`src/rtl/writeback_pkg.sv`:
```
// Shared encodings, state type and size helpers for the writeback stage.
package writeback_pkg;

  localparam int unsigned RESULT_W = 64;

  localparam logic [2:0] OPSIZE_8  = 3'd1;
  localparam logic [2:0] OPSIZE_16 = 3'd2;
  localparam logic [2:0] OPSIZE_32 = 3'd3;
  localparam logic [2:0] OPSIZE_64 = 3'd4;

  localparam logic [1:0] STACK_PUSH = 2'b01;
  localparam logic [1:0] STACK_POP  = 2'b10;

  typedef enum logic {
    ST_IDLE = 1'b0,
    ST_MEM  = 1'b1
  } wb_state_t;

  // Operand size in bytes; zero marks an illegal encoding.
  function automatic logic [3:0] op_bytes(input logic [2:0] opsize);
    case (opsize)
      OPSIZE_8:  op_bytes = 4'd1;
      OPSIZE_16: op_bytes = 4'd2;
      OPSIZE_32: op_bytes = 4'd4;
      OPSIZE_64: op_bytes = 4'd8;
      default:   op_bytes = 4'd0;
    endcase
  endfunction

  function automatic logic [31:0] esp_update(input logic [31:0] esp,
                                             input logic [1:0]  op,
                                             input logic [3:0]  bytes);
    case (op)
      STACK_PUSH: esp_update = esp - 32'(bytes);
      STACK_POP:  esp_update = esp + 32'(bytes);
      default:    esp_update = esp;
    endcase
  endfunction

endpackage

```
`src/rtl/wb_mem_aligner.sv`:
```
// Splits a store of up to 8 bytes at any byte offset into aligned 32-bit beats.
module wb_mem_aligner
  import writeback_pkg::*;
#(
  parameter int unsigned ADDR_W = 32,
  parameter int unsigned DATA_W = 32
) (
  input  logic [RESULT_W-1:0] i_result,
  input  logic [ADDR_W-1:0]   i_addr,
  input  logic [2:0]          i_opsize,
  input  logic [1:0]          i_beat,
  output logic [ADDR_W-1:0]   o_mem_addr,
  output logic [DATA_W-1:0]   o_mem_data,
  output logic [DATA_W/8-1:0] o_mem_be,
  output logic                o_last_beat
);

  localparam int unsigned BE_W = DATA_W / 8;

  logic [1:0]  w_off;
  logic [3:0]  w_bytes;
  logic [95:0] w_window;
  logic [11:0] w_mask;
  logic [3:0]  w_span;
  logic [3:0]  w_nbeats;

  assign w_off    = i_addr[1:0];
  assign w_bytes  = op_bytes(i_opsize);
  assign w_window = {32'd0, i_result} << {w_off, 3'b000};
  assign w_mask   = ((12'd1 << w_bytes) - 12'd1) << w_off;
  // Bytes spanned from the aligned base, rounded up to whole beats.
  assign w_span   = {2'b00, w_off} + w_bytes;
  assign w_nbeats = (w_span + 4'd3) >> 2;

  assign o_mem_addr  = {i_addr[ADDR_W-1:2], 2'b00} + ADDR_W'({i_beat, 2'b00});
  assign o_mem_data  = DATA_W'(w_window >> {i_beat, 5'b00000});
  assign o_mem_be    = BE_W'(w_mask >> {i_beat, 2'b00});
  assign o_last_beat = ({2'b00, i_beat} == (w_nbeats - 4'd1));

endmodule

```
`src/rtl/writeback_top.sv`:
```
// Writeback stage: commits results to register files, ESP, and memory as aligned beats.
module writeback_top
  import writeback_pkg::*;
#(
  parameter int unsigned ADDR_W = 32,
  parameter int unsigned DATA_W = 32
) (
  input  logic                clk,
  input  logic                reset,
  input  logic                flush,
  input  logic                wb_valid,
  output logic                wb_ready,
  input  logic [RESULT_W-1:0] wb_result,
  input  logic [2:0]          wb_dest_reg,
  input  logic [ADDR_W-1:0]   wb_dest_address,
  input  logic [2:0]          wb_opsize,
  input  logic                wb_op_a_is_reg,
  input  logic                wb_op_a_is_segment,
  input  logic                wb_op_a_is_mmx,
  input  logic                wb_op_a_is_address,
  input  logic                wb_stack,
  input  logic [1:0]          wb_stack_op,
  input  logic [31:0]         wb_pc,
  input  logic [31:0]         esp_in,
  output logic                gpr_we,
  output logic [2:0]          gpr_sel,
  output logic [2:0]          gpr_opsize,
  output logic [31:0]         gpr_data,
  output logic                seg_we,
  output logic [2:0]          seg_sel,
  output logic [15:0]         seg_data,
  output logic                mmx_we,
  output logic [2:0]          mmx_sel,
  output logic [63:0]         mmx_data,
  output logic                esp_we,
  output logic [31:0]         esp_data,
  output logic                mem_valid,
  input  logic                mem_ready,
  output logic [ADDR_W-1:0]   mem_addr,
  output logic [DATA_W-1:0]   mem_data,
  output logic [DATA_W/8-1:0] mem_be,
  output logic                retire_valid,
  output logic [31:0]         retire_pc
);

  wb_state_t             r_state;
  logic [1:0]            r_beat;
  logic                  r_last_beat;
  logic [RESULT_W-1:0]   r_result;
  logic [ADDR_W-1:0]     r_addr;
  logic [2:0]            r_opsize;
  logic [1:0]            r_stack_op;
  logic                  r_stack_vld;
  logic [31:0]           r_esp;
  logic [31:0]           r_pc;

  wb_state_t             w_state_nxt;
  logic [1:0]            w_beat_nxt;
  logic                  w_hs;
  logic                  w_legal;
  logic                  w_stack_vld;
  logic                  w_capture;
  logic                  w_mem_load;
  logic                  w_gpr_we_nxt;
  logic                  w_seg_we_nxt;
  logic                  w_mmx_we_nxt;
  logic                  w_esp_we_nxt;
  logic                  w_retire_nxt;
  logic                  w_mem_valid_nxt;
  logic [31:0]           w_esp_data_nxt;
  logic [31:0]           w_retire_pc_nxt;

  logic [RESULT_W-1:0]   w_al_result;
  logic [ADDR_W-1:0]     w_al_addr_in;
  logic [2:0]            w_al_opsize;
  logic [1:0]            w_al_beat;
  logic [ADDR_W-1:0]     w_al_addr;
  logic [DATA_W-1:0]     w_al_data;
  logic [DATA_W/8-1:0]   w_al_be;
  logic                  w_al_last;

  assign w_hs        = wb_valid & wb_ready & ~flush;
  assign w_legal     = (op_bytes(wb_opsize) != 4'd0);
  assign w_stack_vld = wb_stack & ((wb_stack_op == STACK_PUSH) | (wb_stack_op == STACK_POP));

  // In IDLE the aligner prepares beat 0 of the incoming store; in MEM the next beat.
  assign w_al_result  = (r_state == ST_IDLE) ? wb_result       : r_result;
  assign w_al_addr_in = (r_state == ST_IDLE) ? wb_dest_address : r_addr;
  assign w_al_opsize  = (r_state == ST_IDLE) ? wb_opsize       : r_opsize;
  assign w_al_beat    = (r_state == ST_IDLE) ? 2'd0            : r_beat + 2'd1;

  wb_mem_aligner #(.ADDR_W(ADDR_W), .DATA_W(DATA_W)) u_aligner (
    .i_result    (w_al_result),
    .i_addr      (w_al_addr_in),
    .i_opsize    (w_al_opsize),
    .i_beat      (w_al_beat),
    .o_mem_addr  (w_al_addr),
    .o_mem_data  (w_al_data),
    .o_mem_be    (w_al_be),
    .o_last_beat (w_al_last)
  );

  // Next-state and next-output decode.
  always_comb begin
    w_state_nxt     = r_state;
    w_beat_nxt      = r_beat;
    w_capture       = 1'b0;
    w_mem_load      = 1'b0;
    w_gpr_we_nxt    = 1'b0;
    w_seg_we_nxt    = 1'b0;
    w_mmx_we_nxt    = 1'b0;
    w_esp_we_nxt    = 1'b0;
    w_retire_nxt    = 1'b0;
    w_mem_valid_nxt = 1'b0;
    w_esp_data_nxt  = esp_data;
    w_retire_pc_nxt = retire_pc;
    case (r_state)
      ST_IDLE: begin
        if (w_hs) begin
          w_capture = 1'b1;
          if (w_legal && wb_op_a_is_address &&
              !(wb_op_a_is_reg || wb_op_a_is_segment || wb_op_a_is_mmx)) begin
            w_state_nxt     = ST_MEM;
            w_beat_nxt      = 2'd0;
            w_mem_valid_nxt = 1'b1;
            w_mem_load      = 1'b1;
          end else begin
            w_retire_nxt    = 1'b1;
            w_retire_pc_nxt = wb_pc;
            if (w_legal) begin
              w_gpr_we_nxt = wb_op_a_is_reg;
              w_seg_we_nxt = wb_op_a_is_segment & ~wb_op_a_is_reg;
              w_mmx_we_nxt = wb_op_a_is_mmx & ~wb_op_a_is_reg & ~wb_op_a_is_segment;
              if (w_stack_vld && (wb_op_a_is_reg || wb_op_a_is_segment || wb_op_a_is_mmx)) begin
                w_esp_we_nxt   = 1'b1;
                w_esp_data_nxt = esp_update(esp_in, wb_stack_op, op_bytes(wb_opsize));
              end
            end
          end
        end
      end
      ST_MEM: begin
        // Flush is deliberately ignored here so a store is never torn.
        w_mem_valid_nxt = 1'b1;
        if (mem_ready) begin
          if (r_last_beat) begin
            w_state_nxt     = ST_IDLE;
            w_mem_valid_nxt = 1'b0;
            w_retire_nxt    = 1'b1;
            w_retire_pc_nxt = r_pc;
            if (r_stack_vld) begin
              w_esp_we_nxt   = 1'b1;
              w_esp_data_nxt = esp_update(r_esp, r_stack_op, op_bytes(r_opsize));
            end
          end else begin
            w_beat_nxt = r_beat + 2'd1;
            w_mem_load = 1'b1;
          end
        end
      end
      default: w_state_nxt = ST_IDLE;
    endcase
  end

  // State, capture and registered outputs.
  always_ff @(posedge clk) begin
    if (reset) begin
      r_state      <= ST_IDLE;
      r_beat       <= 2'd0;
      r_last_beat  <= 1'b0;
      r_result     <= '0;
      r_addr       <= '0;
      r_opsize     <= 3'd0;
      r_stack_op   <= 2'd0;
      r_stack_vld  <= 1'b0;
      r_esp        <= 32'd0;
      r_pc         <= 32'd0;
      wb_ready     <= 1'b1;
      gpr_we       <= 1'b0;
      gpr_sel      <= 3'd0;
      gpr_opsize   <= 3'd0;
      gpr_data     <= 32'd0;
      seg_we       <= 1'b0;
      seg_sel      <= 3'd0;
      seg_data     <= 16'd0;
      mmx_we       <= 1'b0;
      mmx_sel      <= 3'd0;
      mmx_data     <= 64'd0;
      esp_we       <= 1'b0;
      esp_data     <= 32'd0;
      mem_valid    <= 1'b0;
      mem_addr     <= '0;
      mem_data     <= '0;
      mem_be       <= '0;
      retire_valid <= 1'b0;
      retire_pc    <= 32'd0;
    end else begin
      r_state      <= w_state_nxt;
      r_beat       <= w_beat_nxt;
      wb_ready     <= (w_state_nxt == ST_IDLE);
      gpr_we       <= w_gpr_we_nxt;
      seg_we       <= w_seg_we_nxt;
      mmx_we       <= w_mmx_we_nxt;
      esp_we       <= w_esp_we_nxt;
      esp_data     <= w_esp_data_nxt;
      mem_valid    <= w_mem_valid_nxt;
      retire_valid <= w_retire_nxt;
      retire_pc    <= w_retire_pc_nxt;
      if (w_capture) begin
        r_result    <= wb_result;
        r_addr      <= wb_dest_address;
        r_opsize    <= wb_opsize;
        r_stack_op  <= wb_stack_op;
        r_stack_vld <= w_stack_vld;
        r_esp       <= esp_in;
        r_pc        <= wb_pc;
      end
      if (w_gpr_we_nxt) begin
        gpr_sel    <= wb_dest_reg;
        gpr_opsize <= wb_opsize;
        gpr_data   <= wb_result[31:0];
      end
      if (w_seg_we_nxt) begin
        seg_sel  <= wb_dest_reg;
        seg_data <= wb_result[15:0];
      end
      if (w_mmx_we_nxt) begin
        mmx_sel  <= wb_dest_reg;
        mmx_data <= wb_result;
      end
      if (w_mem_load) begin
        mem_addr    <= w_al_addr;
        mem_data    <= w_al_data;
        mem_be      <= w_al_be;
        r_last_beat <= w_al_last;
      end
    end
  end

endmodule

```
`config.mk`:
```
export PLATFORM = asap7
export DESIGN_NAME = writeback_top
export DESIGN_NICKNAME = d
export VERILOG_FILES = /design/src/rtl/writeback_pkg.sv /design/src/rtl/wb_mem_aligner.sv /design/src/rtl/writeback_top.sv
export SDC_FILE = /design/constraint.sdc
export NUM_CORES = 1
export LEC_CHECK = 0
export ABC_AREA = 1
export BUFFER_PORTS_ARGS = -buffer_cell BUFx2_ASAP7_75t_R
export CORE_UTILIZATION = 50
export CORNER = TC
export CTS_CLUSTER_DIAMETER = 15
export DETAILED_ROUTE_END_ITERATION = 8
export GPL_TIMING_DRIVEN = 0
export PLACE_DENSITY = 0.75
export RECOVER_POWER = 100
export SETUP_SLACK_MARGIN = 40.0
export SLEW_MARGIN = 20
export SYNTH_ARGS = -nofsm -noshare
export SYNTH_HDL_FRONTEND = slang
export SYNTH_HIERARCHICAL = 1
export SYNTH_MINIMUM_KEEP_SIZE = 0
export SYNTH_SLANG_ARGS = --single-unit
```
`constraint.sdc`:
```
# times in ps, capacitances in fF
create_clock -name clk -period 450 [get_ports clk]
set_input_delay 0 -clock clk [delete_from_list [all_inputs] [get_ports clk]]
set_output_delay 0 -clock clk [all_outputs]
set_load 1 [all_outputs]
```
==> summary.md, run 1 <==
| Metric | Value |
|---|---|
| Synth cell types | `43` |
| Total clock buffers created by CTS | `26` |
| Placed Area | `461.4 µm²` |
| Post-synth top flop | `DFFHQNx1` |
| DR vias/cell | `~7.5` |
| Status | `complete, no violations` |
| Largest cells by area after synthesis | `DFFHQNx1 30%, OA21x2 11%, NAND2x1 9.8%` |
| Largest net degree at the start of global routing | `25` |
| CP max stage cell | `DFFHQNx1` |
| Worst hold slack | `1.077 ps` |
| Die area | `959.9 µm²` |
| Max VDD drop | `3.670 mV` |
| Clock H-tree levels | `1` |
| Fin. max-slew vios | `0` |
| Final Skew | `14.99 ps` |
| Clock Path Buffers | `3` |
| Via count | `39,630` |
| Share of cells above drive strength 1 | `52.55%` |
| Cell Chain, Critical Path | `NAND2x2, NOR2x1, OAI21x1, BUFx6f, BUFx6f, XOR2x2, NOR2x2, NAND2x1, OAI21x1, NOR2x1, XOR2x2, NOR2x1, OA21x2, AOI21x1` |
| Crit path DAT | `521 ps` |
| Setup_tns | `0 ps` |
| MaxCap Viol Count | `0` |
| Place WS | `-38.54 ps` |
| Worst skew pair latency | `108 ps` |
| Multi-input logic area | `253.1 µm²` |
| Sequential area share after synthesis | `29.99%` |
| Post-Route WL | `14.57 mm` |
| Post-layout minimum cycle time | `432.8 ps` |
| Unrepaired setup endpoints after global routing | `true` |
| Final Instance Area | `between 500 and 600 µm²` |
| Filler cell count | `4,258` |
| CTS sink cnt | `432` |
| Die height | `30.98 µm` |
| Yosys reg bits | `432` |
| Die W | `30.98 µm` |
| Wirelength per Cell | `2.742 µm` |
| Vias in the first global route | `~36,000` |
| WP data required | `539 ps` |
| GPL Wtd Cong | `roughly 0.66` |
| Synth cell count leaders | `516 x INVx1, 469 x NAND2x1, 451 x OA21x2` |
| Slew @ Worst Pin | `134.9 ps` |
| Root Driver | `BUFx8` |
| Site row count | `107` |
| Post-route ant nets | `0` |
| Post-synth top area share | `29.99%` |
| CP Class | `flip-flop to flip-flop` |
| FMAX | `around 2300 MHz` |
| Crit path top cell by count | `NOR2x1` |
| Final Cycle Share | `96.19%` |
| Max transition margin | `57.85%` |
| Post-Route Utilization | `65.26%` |
| Initial Utilization | `approximately half` |
| Final Non-Filler Cells | `5,313` |
| GRT overflow | `0` |
| P_leak | `523.2 nW` |
| CTS tree | `done` |
| Worst Path Buf+Inv | `2` |
| Worst stage delay on the critical path | `~73 ps` |
| # port buffers | `438` |
| Hold Fails Final Rpt | `0` |
| Cell family with most CP delay | `simple AND/OR/NAND/NOR gates` |
| Tot GR Track Use | `17.58%` |
| 1st-pass router iterations | `4` |
| Netlist Area Pre-Place | `420.0 µm²` |
| Avg Inst Size Synth | `0.1155 µm²` |
| Area added between synthesis and finish | `29.94%` |
| Warnings, synthesis | `33` |
| # diodes | `0` |
| Hpwl dp | `10.11 mm` |
| Power per Cell Area | `5771 nW/µm²` |
| Final nets | `5,207` |
| Final Power | `about 3.1 mW` |
| Post-Synthesis Cells | `3,635` |
| Hold WC Path Type | `input port to flip-flop` |
| First-pass GRT wire length | `20.96 mm` |
| Ys async rst share | `0%` |
| Reg2Reg Setup Slack | `17 ps` |
| IO Pins | `441` |
| Crit-path max FO | `10` |
| Final setup fails | `0` |
| Count leader, synth | `INVx1` |
| Initial drt markers | `786` |
| Crit. End Element | `flip-flop` |
| CTS clk-pin slew, worst paths | `roughly 19 ps` |
| FF/Latch Area | `between 100 and 150 µm²` |
| Core Region | `836.2 µm²` |
| Dpl cells | `around 4,300` |
| DRC | `0` |
| Final WS setup | `17.15 ps` |
| Leading area contributor after synthesis | `DFFHQNx1` |
| Worst setup SP type | `flip-flop` |
[power by group]
part	switching, mW	internal [mW]	total [mW]
logic	0.508	0.452	0.961
clock network	0.458	0.501	0.959
registers	0.0335	1.20	1.23
[registers in the layout, indices dropped and copies added (netlist names), 3 cells and up]
register,cells
mmx_data,64
r_result,64
esp_data,32
gpr_data,32
mem_addr,32
mem_data,32
r_addr,32
r_esp,32
r_pc,32
retire_pc,32
seg_data,16
mem_be,4
gpr_opsize,3
gpr_sel,3
mmx_sel,3
r_opsize,3
seg_sel,3
[worst register-to-register path, stage delays in order (launching register included)]
cell	delay, ps
DFFHQNx1	73
NAND2x2	26
NOR2x1	18
OAI21x1	17
BUFx6f	25
BUFx6f	29
XOR2x2	40
NOR2x2	21
NAND2x1	23
OAI21x1	31
NOR2x1	26
XOR2x2	41
NOR2x1	12
OA21x2	28
AOI21x1	12
[repair_timing]
item / CTS / global route
gates resized for setup: 43 / 82
setup endpoints to repair: 140 / 118
setup buffers: 39 / 28
endpoints found under the hold margin: 410 / 1
hold buffers: 856 / 1
pin swaps: 27 / 50
[metal layers]
layer / GRT usage [%] / vias up / wire [µm] / part of all wire (%)
M1: - / 14630 / - / -
M2: 36.00 / 21000 / 4568 / 31
M3: 38.03 / 3381 / 7256 / 50
M4: 5.335 / 617 / 1951 / 13
M5: 5.879 / 6 / 792 / 5.4
M6: 0 / 0 / 2 / 0.014
M7: 0 / - / 0 / 0
[layout by cell type, fill, tap and decap left out, types with 3 or more instances in the layout]
cell type and instances:
AND2x2 79, AND3x1 36, AND4x1 4, AO21x1 295, AO21x2 12, AO32x1 3
AOI211x1 3, AOI21x1 184, AOI221x1 3, BUFx12f 12, BUFx16f 23, BUFx2 1496
BUFx24 3, BUFx3 70, BUFx4f 16, BUFx6f 21, BUFx8 3, CKINVDCx5p33 3
DFFHQNx1 432, FAx1 3, INVx1 499, INVx2 19, INVx3 5, NAND2x1 454
NAND2x2 26, NAND3x1 19, NOR2x1 270, NOR2x2 18, NOR3x1 11, OA211x2 235
OA21x2 451, OA22x2 3, OAI21x1 136, OAI22x1 13, OR2x2 9, OR3x1 19
XNOR2x2 20, XOR2x2 114
[final timing paths]
check	start	to	cells past startpoint
setup / recovery	r_opsize[0]	esp_data[13]	14
hold / removal	wb_opsize[2]	r_opsize[2]	6
setup reg to reg	r_opsize[0]	esp_data[13]	14
hold reg to reg	r_result[5]	r_result[5]	1
[logic make-up after synthesis]
logic type               Yosys count  share of synthesized area, %
adder cells (fa/ha/maj)            3                        0.1458
XOR/XNOR                         138                         5.284
flip-flops                       432                         29.99
AO/OA/AOI/OAI                   1339                         33.71
other                              1                       0.01041
AND/OR/NAND/NOR                  952                         20.65
buffers and inverters            770                         10.21
[area by class of cell]
| cell class | count | share of cell area [%] |
|---|---|---|
| Inverter | 523 | 4.285 |
| Buffer | 247 | 4.074 |
| Sequential cell | 432 | 23.08 |
| Clock inverter | 9 | 0.4382 |
| Timing Repair Buffer | 1362 | 18.40 |
| Tap cell | 268 | 1.432 |
| Clock buffer | 38 | 1.897 |
| Multi-Input combinational cell | 2432 | 46.38 |
| Tie cell | 2 | 0.01603 |
Power figures use the tool's default switching activity.
==> inputs of run 2 (changes only) <==
--- a/config.mk
+++ b/config.mk
@@ -5,7 +5,7 @@
 export SDC_FILE = /design/constraint.sdc
 export NUM_CORES = 1
 export LEC_CHECK = 0
-export ABC_AREA = 1
+export ABC_AREA = 0
 export BUFFER_PORTS_ARGS = -buffer_cell BUFx2_ASAP7_75t_R
 export CORE_UTILIZATION = 50
 export CORNER = TC
==> run 2 against run 1 <==
Against the previous run:
- the run now ends with setup timing unresolved
- critical path depth is 3 higher
- combinational power is 11% lower
- clock-buffer cell count is 4 lower
- largest power group unchanged
==> summary.md, run 2 <==
| Metric | Value |
|---|---|
| Status | `complete, but fails checks` |
| Failing checks | `setup timing` |
| Vias in the first global route | `33,970` |
| Crit-path max FO | `6` |
| Largest net degree at the start of global routing | `26` |
| Final Power | `2.967 mW` |
| CTS tree | `done` |
| Clock H-tree levels | `1` |
| Tot GR Track Use | `between 10% and 20%` |
| Crit path DAT | `612 ps` |
| IO Pins | `441` |
| Ys async rst share | `0%` |
| Crit. End Element | `flip-flop` |
| Root Driver | `BUFx8` |
| Final Skew | `about 12 ps` |
| Final Cycle Share | `115.9%` |
| GRT overflow | `0` |
| Wirelength per Cell | `2.867 µm` |
| Final nets | `4,809` |
| Hold WC Path Type | `input port to flip-flop` |
| Commonest non-fill, non-tap cells in the layout | `1,429 x BUFx2, 453 x NAND2x1, 434 x OA211x2, 432 x DFFHQNx1, 355 x INVx1` |
| CTS clk-pin slew, worst paths | `20 ps` |
| Hold Fails Final Rpt | `0` |
| Post-synth top flop | `DFFHQNx1` |
| Unrepaired setup endpoints after global routing | `true` |
| Post-Synthesis Cells | `3,293` |
| Avg Inst Size Synth | `0.1206 µm²` |
| Worst setup SP type | `flip-flop` |
| Cell family with most CP delay | `compound AO/OA/AOI/OAI gates` |
| Count leader, synth | `NAND2x1` |
| Post-route ant nets | `0` |
| FMAX | `1917 MHz` |
| Largest cells by area after synthesis | `DFFHQNx1 32%, OA211x2 13%, NAND2x1 11%` |
| Placed Area | `about 440 µm²` |
| Share of power burned in registers | `41.5%` |
| Die area | `911.0 µm²` |
| Hpwl dp | `9.526 mm` |
| # port buffers | `422` |
| DR vias/cell | `7.861` |
| Clock power frac | `about 30%` |
| Commonest non-fill, non-tap cell in the layout | `BUFx2` |
| Filler cell count | `3,838` |
| Post-Route Utilization | `66.62%` |
| Slew @ Worst Pin | `around 110 ps` |
| Cell Chain, Critical Path | `INVx1, AND2x2, NAND2x1, AOI21x1, FAx1, BUFx3, AO221x1, AO33x2, BUFx6f, AO221x1, BUFx6f, OA21x2, OA211x2, OA21x2, XOR2x2, AOI21x1, OA211x2` |
| Regs by FF count | `mmx_data: 64 flops, r_result: 64 flops` |
| Worst stage delay on the critical path | `55 ps` |
| Clock Path Buffers | `3` |
| Power per Cell Area | `5638 nW/µm²` |
| GPL Wtd Cong | `0.6715` |
| Comb power frac | `28.7%` |
| Synth cell count leaders | `478 x NAND2x1, 434 x OA211x2, 432 x DFFHQNx1` |
| Post-layout minimum cycle time | `521.5 ps` |
| Final Instance Area | `between 500 and 600 µm²` |
| Die height | `~30 µm` |
| Via count | `between 30,000 and 40,000` |
| Leading area contributor after synthesis | `DFFHQNx1` |
| Max VDD drop | `3.226 mV` |
| CP max stage cell | `DFFHQNx1` |
| P_leak | `518.6 nW` |
| Total clock buffers created by CTS | `24` |
| Core Region | `790.0 µm²` |
| Worst hold slack | `2.928 ps` |
| DRC | `0` |
| CP Class | `flip-flop to flip-flop` |
| Post-Route WL | `14.07 mm` |
| Sequential area share after synthesis | `31.72%` |
| Area added between synthesis and finish | `32.52%` |
| Dpl cells | `3,977` |
| Int Pwr | `2.087 mW` |
| First-pass GRT wire length | `19.76 mm` |
| Die W | `just over 30 µm` |
| Synth cell types | `55` |
| Netlist Area Pre-Place | `between 300 and 400 µm²` |
| Worst skew pair latency | `105 ps` |
| Site row count | `104` |
| Initial drt markers | `about 880` |
| Max transition margin | `66.36%` |
| Post-synth top area share | `31.72%` |
| Multi-input logic area | `between 200 and 250 µm²` |
| Final setup fails | `55` |
| # diodes | `0` |
| Final WS setup | `-71.51 ps` |
| Switching power | `slightly below 0.9 mW` |
| Yosys reg bits | `432` |
| Fin. max-slew vios | `0` |
| Place WS | `-99.67 ps` |
| 1st-pass router iterations | `5` |
| Initial Utilization | `50.27%` |
| FF/Latch Area | `126.0 µm²` |
| Final Non-Filler Cells | `4,907` |
| MaxCap Viol Count | `0` |
| Warnings, synthesis | `33` |
| WP data required | `between 500 and 600 ps` |
| Switching Fraction | `between 20 and 30%` |
| CTS sink cnt | `432` |
| Share of cells above drive strength 1 | `between 50% and 60%` |
| Worst Path Buf+Inv | `4` |
| Setup_tns | `-841.4 ps` |
-- run 2: cell types whose count changed after synthesis, sizes merged, moves of 63 or more --
cell | previous run | this run
OA21 | 451 | 150
AO21 | 307 | 202
AND2 | 80 | 143
XOR2 | 116 | 35
INV | 523 | 361
OA211 | 235 | 434
AOI21 | 184 | 31
OR2 | 9 | 94
NOR2 | 288 | 123
OAI21 | 136 | 26
-- run 2: worst paths after layout --
kind,startpoint,endpoint,slack [ps],cells past startpoint
worst max-delay path,r_opsize[0],esp_data[24],-72,17
worst min-delay path,wb_result[4],gpr_data[4],3,5
worst max register to register,r_opsize[0],esp_data[24],-72,17
worst min register to register,esp_data[4],esp_data[4],63,1
-- run 2: area by class of cell --
class,instances,area share (%)
well taps,261,1.446
tie cells,2,0.01662
multi-input cells,2200,45.11
flip-flops and latches,432,23.94
clock inverters,10,0.2826
plain buffers,299,5.291
repair buffers,1307,19.08
inverters,361,3.053
repair inverters,1,0.01662
clock buffers,34,1.765
-- run 2: tightest hold or removal path, delay by kind of cell --
family	cells	cell delay (ps)
AOI/OAI and AO/OA	1	33
buffers and inverters	4	82
-- run 2: per-layer routing --
metal	vias up	routed length (µm)	global-route usage (%)	share of wire (%)
M1	13960	-	-	-
M2	20400	4314	37.29	31
M3	3576	7053	38.06	50
M4	613	1960	4.937	14
M5	22	728	4.882	5.2
M6	4	10	0	0.071
M7	-	0	0	0
-- run 2: what timing repair did --
action / in CTS / in global routing
endpoints found under the setup margin: 93 / 143
endpoints found under the hold margin: 372 / 0
setup buffers: 55 / 42
pin swaps: 93 / 94
gates resized for setup: 136 / 124
hold buffers: 771 / 0
gates cloned: 3 / 15
-- run 2: cells by family (layout without fill, tap and decap cells) --
group,after synthesis,in the layout,share of synthesized area (%)
AO/OA/AOI/OAI,1009,1009,29.21
XOR/XNOR,110,110,4.497
adder cells (fa/ha/maj),5,5,0.2203
buffers and inverters,660,2012,9.755
flip-flops,432,432,31.72
other,1,2,0.01101
AND/OR/NAND/NOR,1076,1076,24.58
-- run 2: power groups by stage --
stage               clock, mW  sequential (mW)  combinational (mW)
detailed placement          0             1.27               0.656
floorplan                   0             1.27               0.518
global route            0.910             1.23               0.872
CTS                     0.881             1.23               0.799
global placement            0             1.27               0.654
finish                  0.884             1.23               0.851
==> inputs of run 3 (changes only) <==
--- a/config.mk
+++ b/config.mk
@@ -14,7 +14,7 @@
 export GPL_TIMING_DRIVEN = 0
 export PLACE_DENSITY = 0.75
 export RECOVER_POWER = 100
-export SETUP_SLACK_MARGIN = 40.0
+export SETUP_SLACK_MARGIN = 2.0
 export SLEW_MARGIN = 20
 export SYNTH_ARGS = -nofsm -noshare
 export SYNTH_HDL_FRONTEND = slang
==> run 3 against run 2 <==
Against the previous run:
- the flow still finishes with violations (setup timing)
- combinational power fell by 4.8%
- clock-buffer cell count fell by 1
- routed wire length fell by 2.5%
- largest power group unchanged
==> summary.md, run 3 (synthesis gave the netlist of run 2 again) <==
| Metric | Value |
|---|---|
| Int Pwr | `approximately 2 mW` |
| FMAX | `1965 MHz` |
| DRT M2 WL | `~4.2 mm` |
| Status | `complete, but fails checks` |
| Hold Path Depth | `6` |
| Final Power | `2.927 mW` |
| Root Driver | `BUFx8` |
| Slew @ Worst Pin | `111.0 ps` |
| Initial Utilization | `50.27%` |
| # diodes | `0` |
| Commonest non-fill, non-tap cells in the layout | `1,439 x BUFx2, 474 x NAND2x1, 434 x OA211x2, 432 x DFFHQNx1, 354 x INVx1` |
| Final WS setup | `-59.01 ps` |
| MaxCap Viol Count | `0` |
| Comb power frac | `27.7%` |
| Critical Path Start | `r_state` |
| Vias in the first global route | `33,620` |
| Critical R2R Launch | `r_state` |
| Die area | `just over 900 µm²` |
| CTS sink cnt | `432` |
| DRC | `0` |
| P_leak | `between 400 and 500 nW` |
| Crit. End Element | `flip-flop` |
| Final setup fails | `80` |
| Hold WC Path Type | `input port to flip-flop` |
| Final Skew | `13.47 ps` |
| Crit path DAT | `between 600 and 700 ps` |
| Switching power | `between 0.8 and 0.9 mW` |
| Tot GR Track Use | `between 10% and 20%` |
| Wire length on M3 | `6.836 mm` |
| Hold Fails Final Rpt | `0` |
| Hpwl dp | `9.488 mm` |
| CTS tree | `done` |
| GRT overflow | `0` |
| Max VDD drop | `3.296 mV` |
| Post-layout minimum cycle time | `509.0 ps` |
| Power per Cell Area | `5764 nW/µm²` |
| Final nets | `~4,700` |
| Max transition margin | `65.31%` |
| GPL Wtd Cong | `0.6597` |
| Via count | `38,080` |
| Hold EP | `esp_data[28]` |
| Largest net degree at the start of global routing | `26` |
| Wirelength per Cell | `2.847 µm` |
| Die height | `30.18 µm` |
| Fin. max-slew vios | `0` |
| Reg-to-Reg End | `mem_addr[9]` |
| Routed length on M4 | `roughly 1.9 mm` |
| Min-delay src | `esp_in[28]` |
| Clock power frac | `30.3%` |
| Total clock buffers created by CTS | `24` |
| Area added between synthesis and finish | `27.87%` |
| Clock H-tree levels | `1` |
| First-pass GRT wire length | `19.48 mm` |
| CTS clk-pin slew, worst paths | `19 ps` |
| Switching Fraction | `between 20% and 30%` |
| Place WS | `-102.7 ps` |
| 1st-pass router iterations | `5` |
| Unrepaired setup endpoints after global routing | `true` |
| CP Class | `flip-flop to flip-flop` |
| Commonest non-fill, non-tap cell in the layout | `BUFx2` |
| # port buffers | `422` |
| Share of cells above drive strength 1 | `55.85%` |
| Clock Path Buffers | `3` |
| WP data required | `between 500 and 600 ps` |
| Initial drt markers | `1,161` |
| Post-route ant nets | `0` |
| Post-Route WL | `13.72 mm` |
| Final Cycle Share | `113.1%` |
| Reg2Reg Setup Slack | `-59 ps` |
| Site row count | `104` |
| Worst setup SP type | `flip-flop` |
| Failing checks | `setup timing` |
| Regs by FF count | `mmx_data: 64 flops, r_result: 64 flops` |
| DR vias/cell | `7.899` |
| Crit-path max FO | `10` |
| Core Region | `approximately 800 µm²` |
| Die W | `30.18 µm` |
| Worst skew pair latency | `103 ps` |
| Reg2reg path depth | `15` |
| Share of power burned in registers | `between 40 and 50%` |
| IO Pins | `between 400 and 500` |
## run 3: power by group through the flow
| stage | registers (mW) | clock network [mW] | logic (mW) |
|---|---|---|---|
| floorplan | 1.27 | 0 | 0.515 |
| global placement | 1.27 | 0 | 0.653 |
| detailed placement | 1.27 | 0 | 0.655 |
| CTS | 1.23 | 0.879 | 0.779 |
| global route | 1.23 | 0.912 | 0.831 |
| finish | 1.23 | 0.885 | 0.810 |
## run 3: area by class of cell
| class | count | area, µm² |
|---|---|---|
| Buffer | 296 | 23.90 |
| Multi-Input combinational cell | 2200 | 233.5 |
| Sequential cell | 432 | 126.0 |
| Clock inverter | 11 | 1.371 |
| Clock buffer | 33 | 9.229 |
| Tap cell | 261 | 7.611 |
| Timing Repair Buffer | 1224 | 90.22 |
| Inverter | 361 | 15.95 |
| Fill cell | 3960 | 282.2 |
| Tie cell | 2 | 0.08748 |
## run 3: how the worst max path moves through the flow
stage	endpoint	slack [ps]	depth (start not counted)
floorplan	esp_data[24]	-72	16
finish	mem_addr[9]	-59	15
CTS	esp_data[24]	-52	16
global route	mem_addr[9]	-64	15
global placement	esp_data[24]	-99	16
detailed placement	esp_data[24]	-103	16
## run 3: stage by stage
step           hold slack (ps)  TNS (ps)  cell area (µm²)  utilization (%)  std cells
2_1_floorplan            19.40    -544.0            397.9                -       3294
3_5_place_dp             37.44     -2333            436.2            55.22       3977
4_1_cts                0.03908    -493.9            504.2            63.83       4792
3_3_place_gp             37.12     -2247            436.2            55.22       3977
6_report                 1.173     -2862            507.8            64.28       4820
5_1_grt                 0.3906     -3370            507.8            64.28       4820
## run 3: critical path, stage by stage (launching register included)
cell	delay [ps]
DFFHQNx1	49
BUFx2	23
INVx1	40
BUFx2	63
BUFx6f	35
OA21x2	30
AND2x2	25
FAx1	22
INVx1	22
BUFx3	21
BUFx3	20
AND3x4	31
AND3x1	28
XOR2x2	28
OR2x2	22
OA211x2	35
## run 3: routing by layer
layer / track usage [%] / part of all wire [%]
M6: 0 / 0.0073
M4: 5.056 / 14
M2: 36.11 / 31
M7: 0 / 0
M5: 5.237 / 5.4
M3: 37.51 / 50
## run 3: what timing repair did
| item | 4_1_cts | 5_1_grt |
|---|---|---|
| hold buffers | 751 | 3 |
| resized for setup | 21 | 35 |
| setup endpoints to repair | 79 | 72 |
| setup buffers | 21 | 26 |
| gates cloned | 0 | 1 |
| pin swaps | 25 | 35 |
| hold endpoints to repair | 380 | 3 |
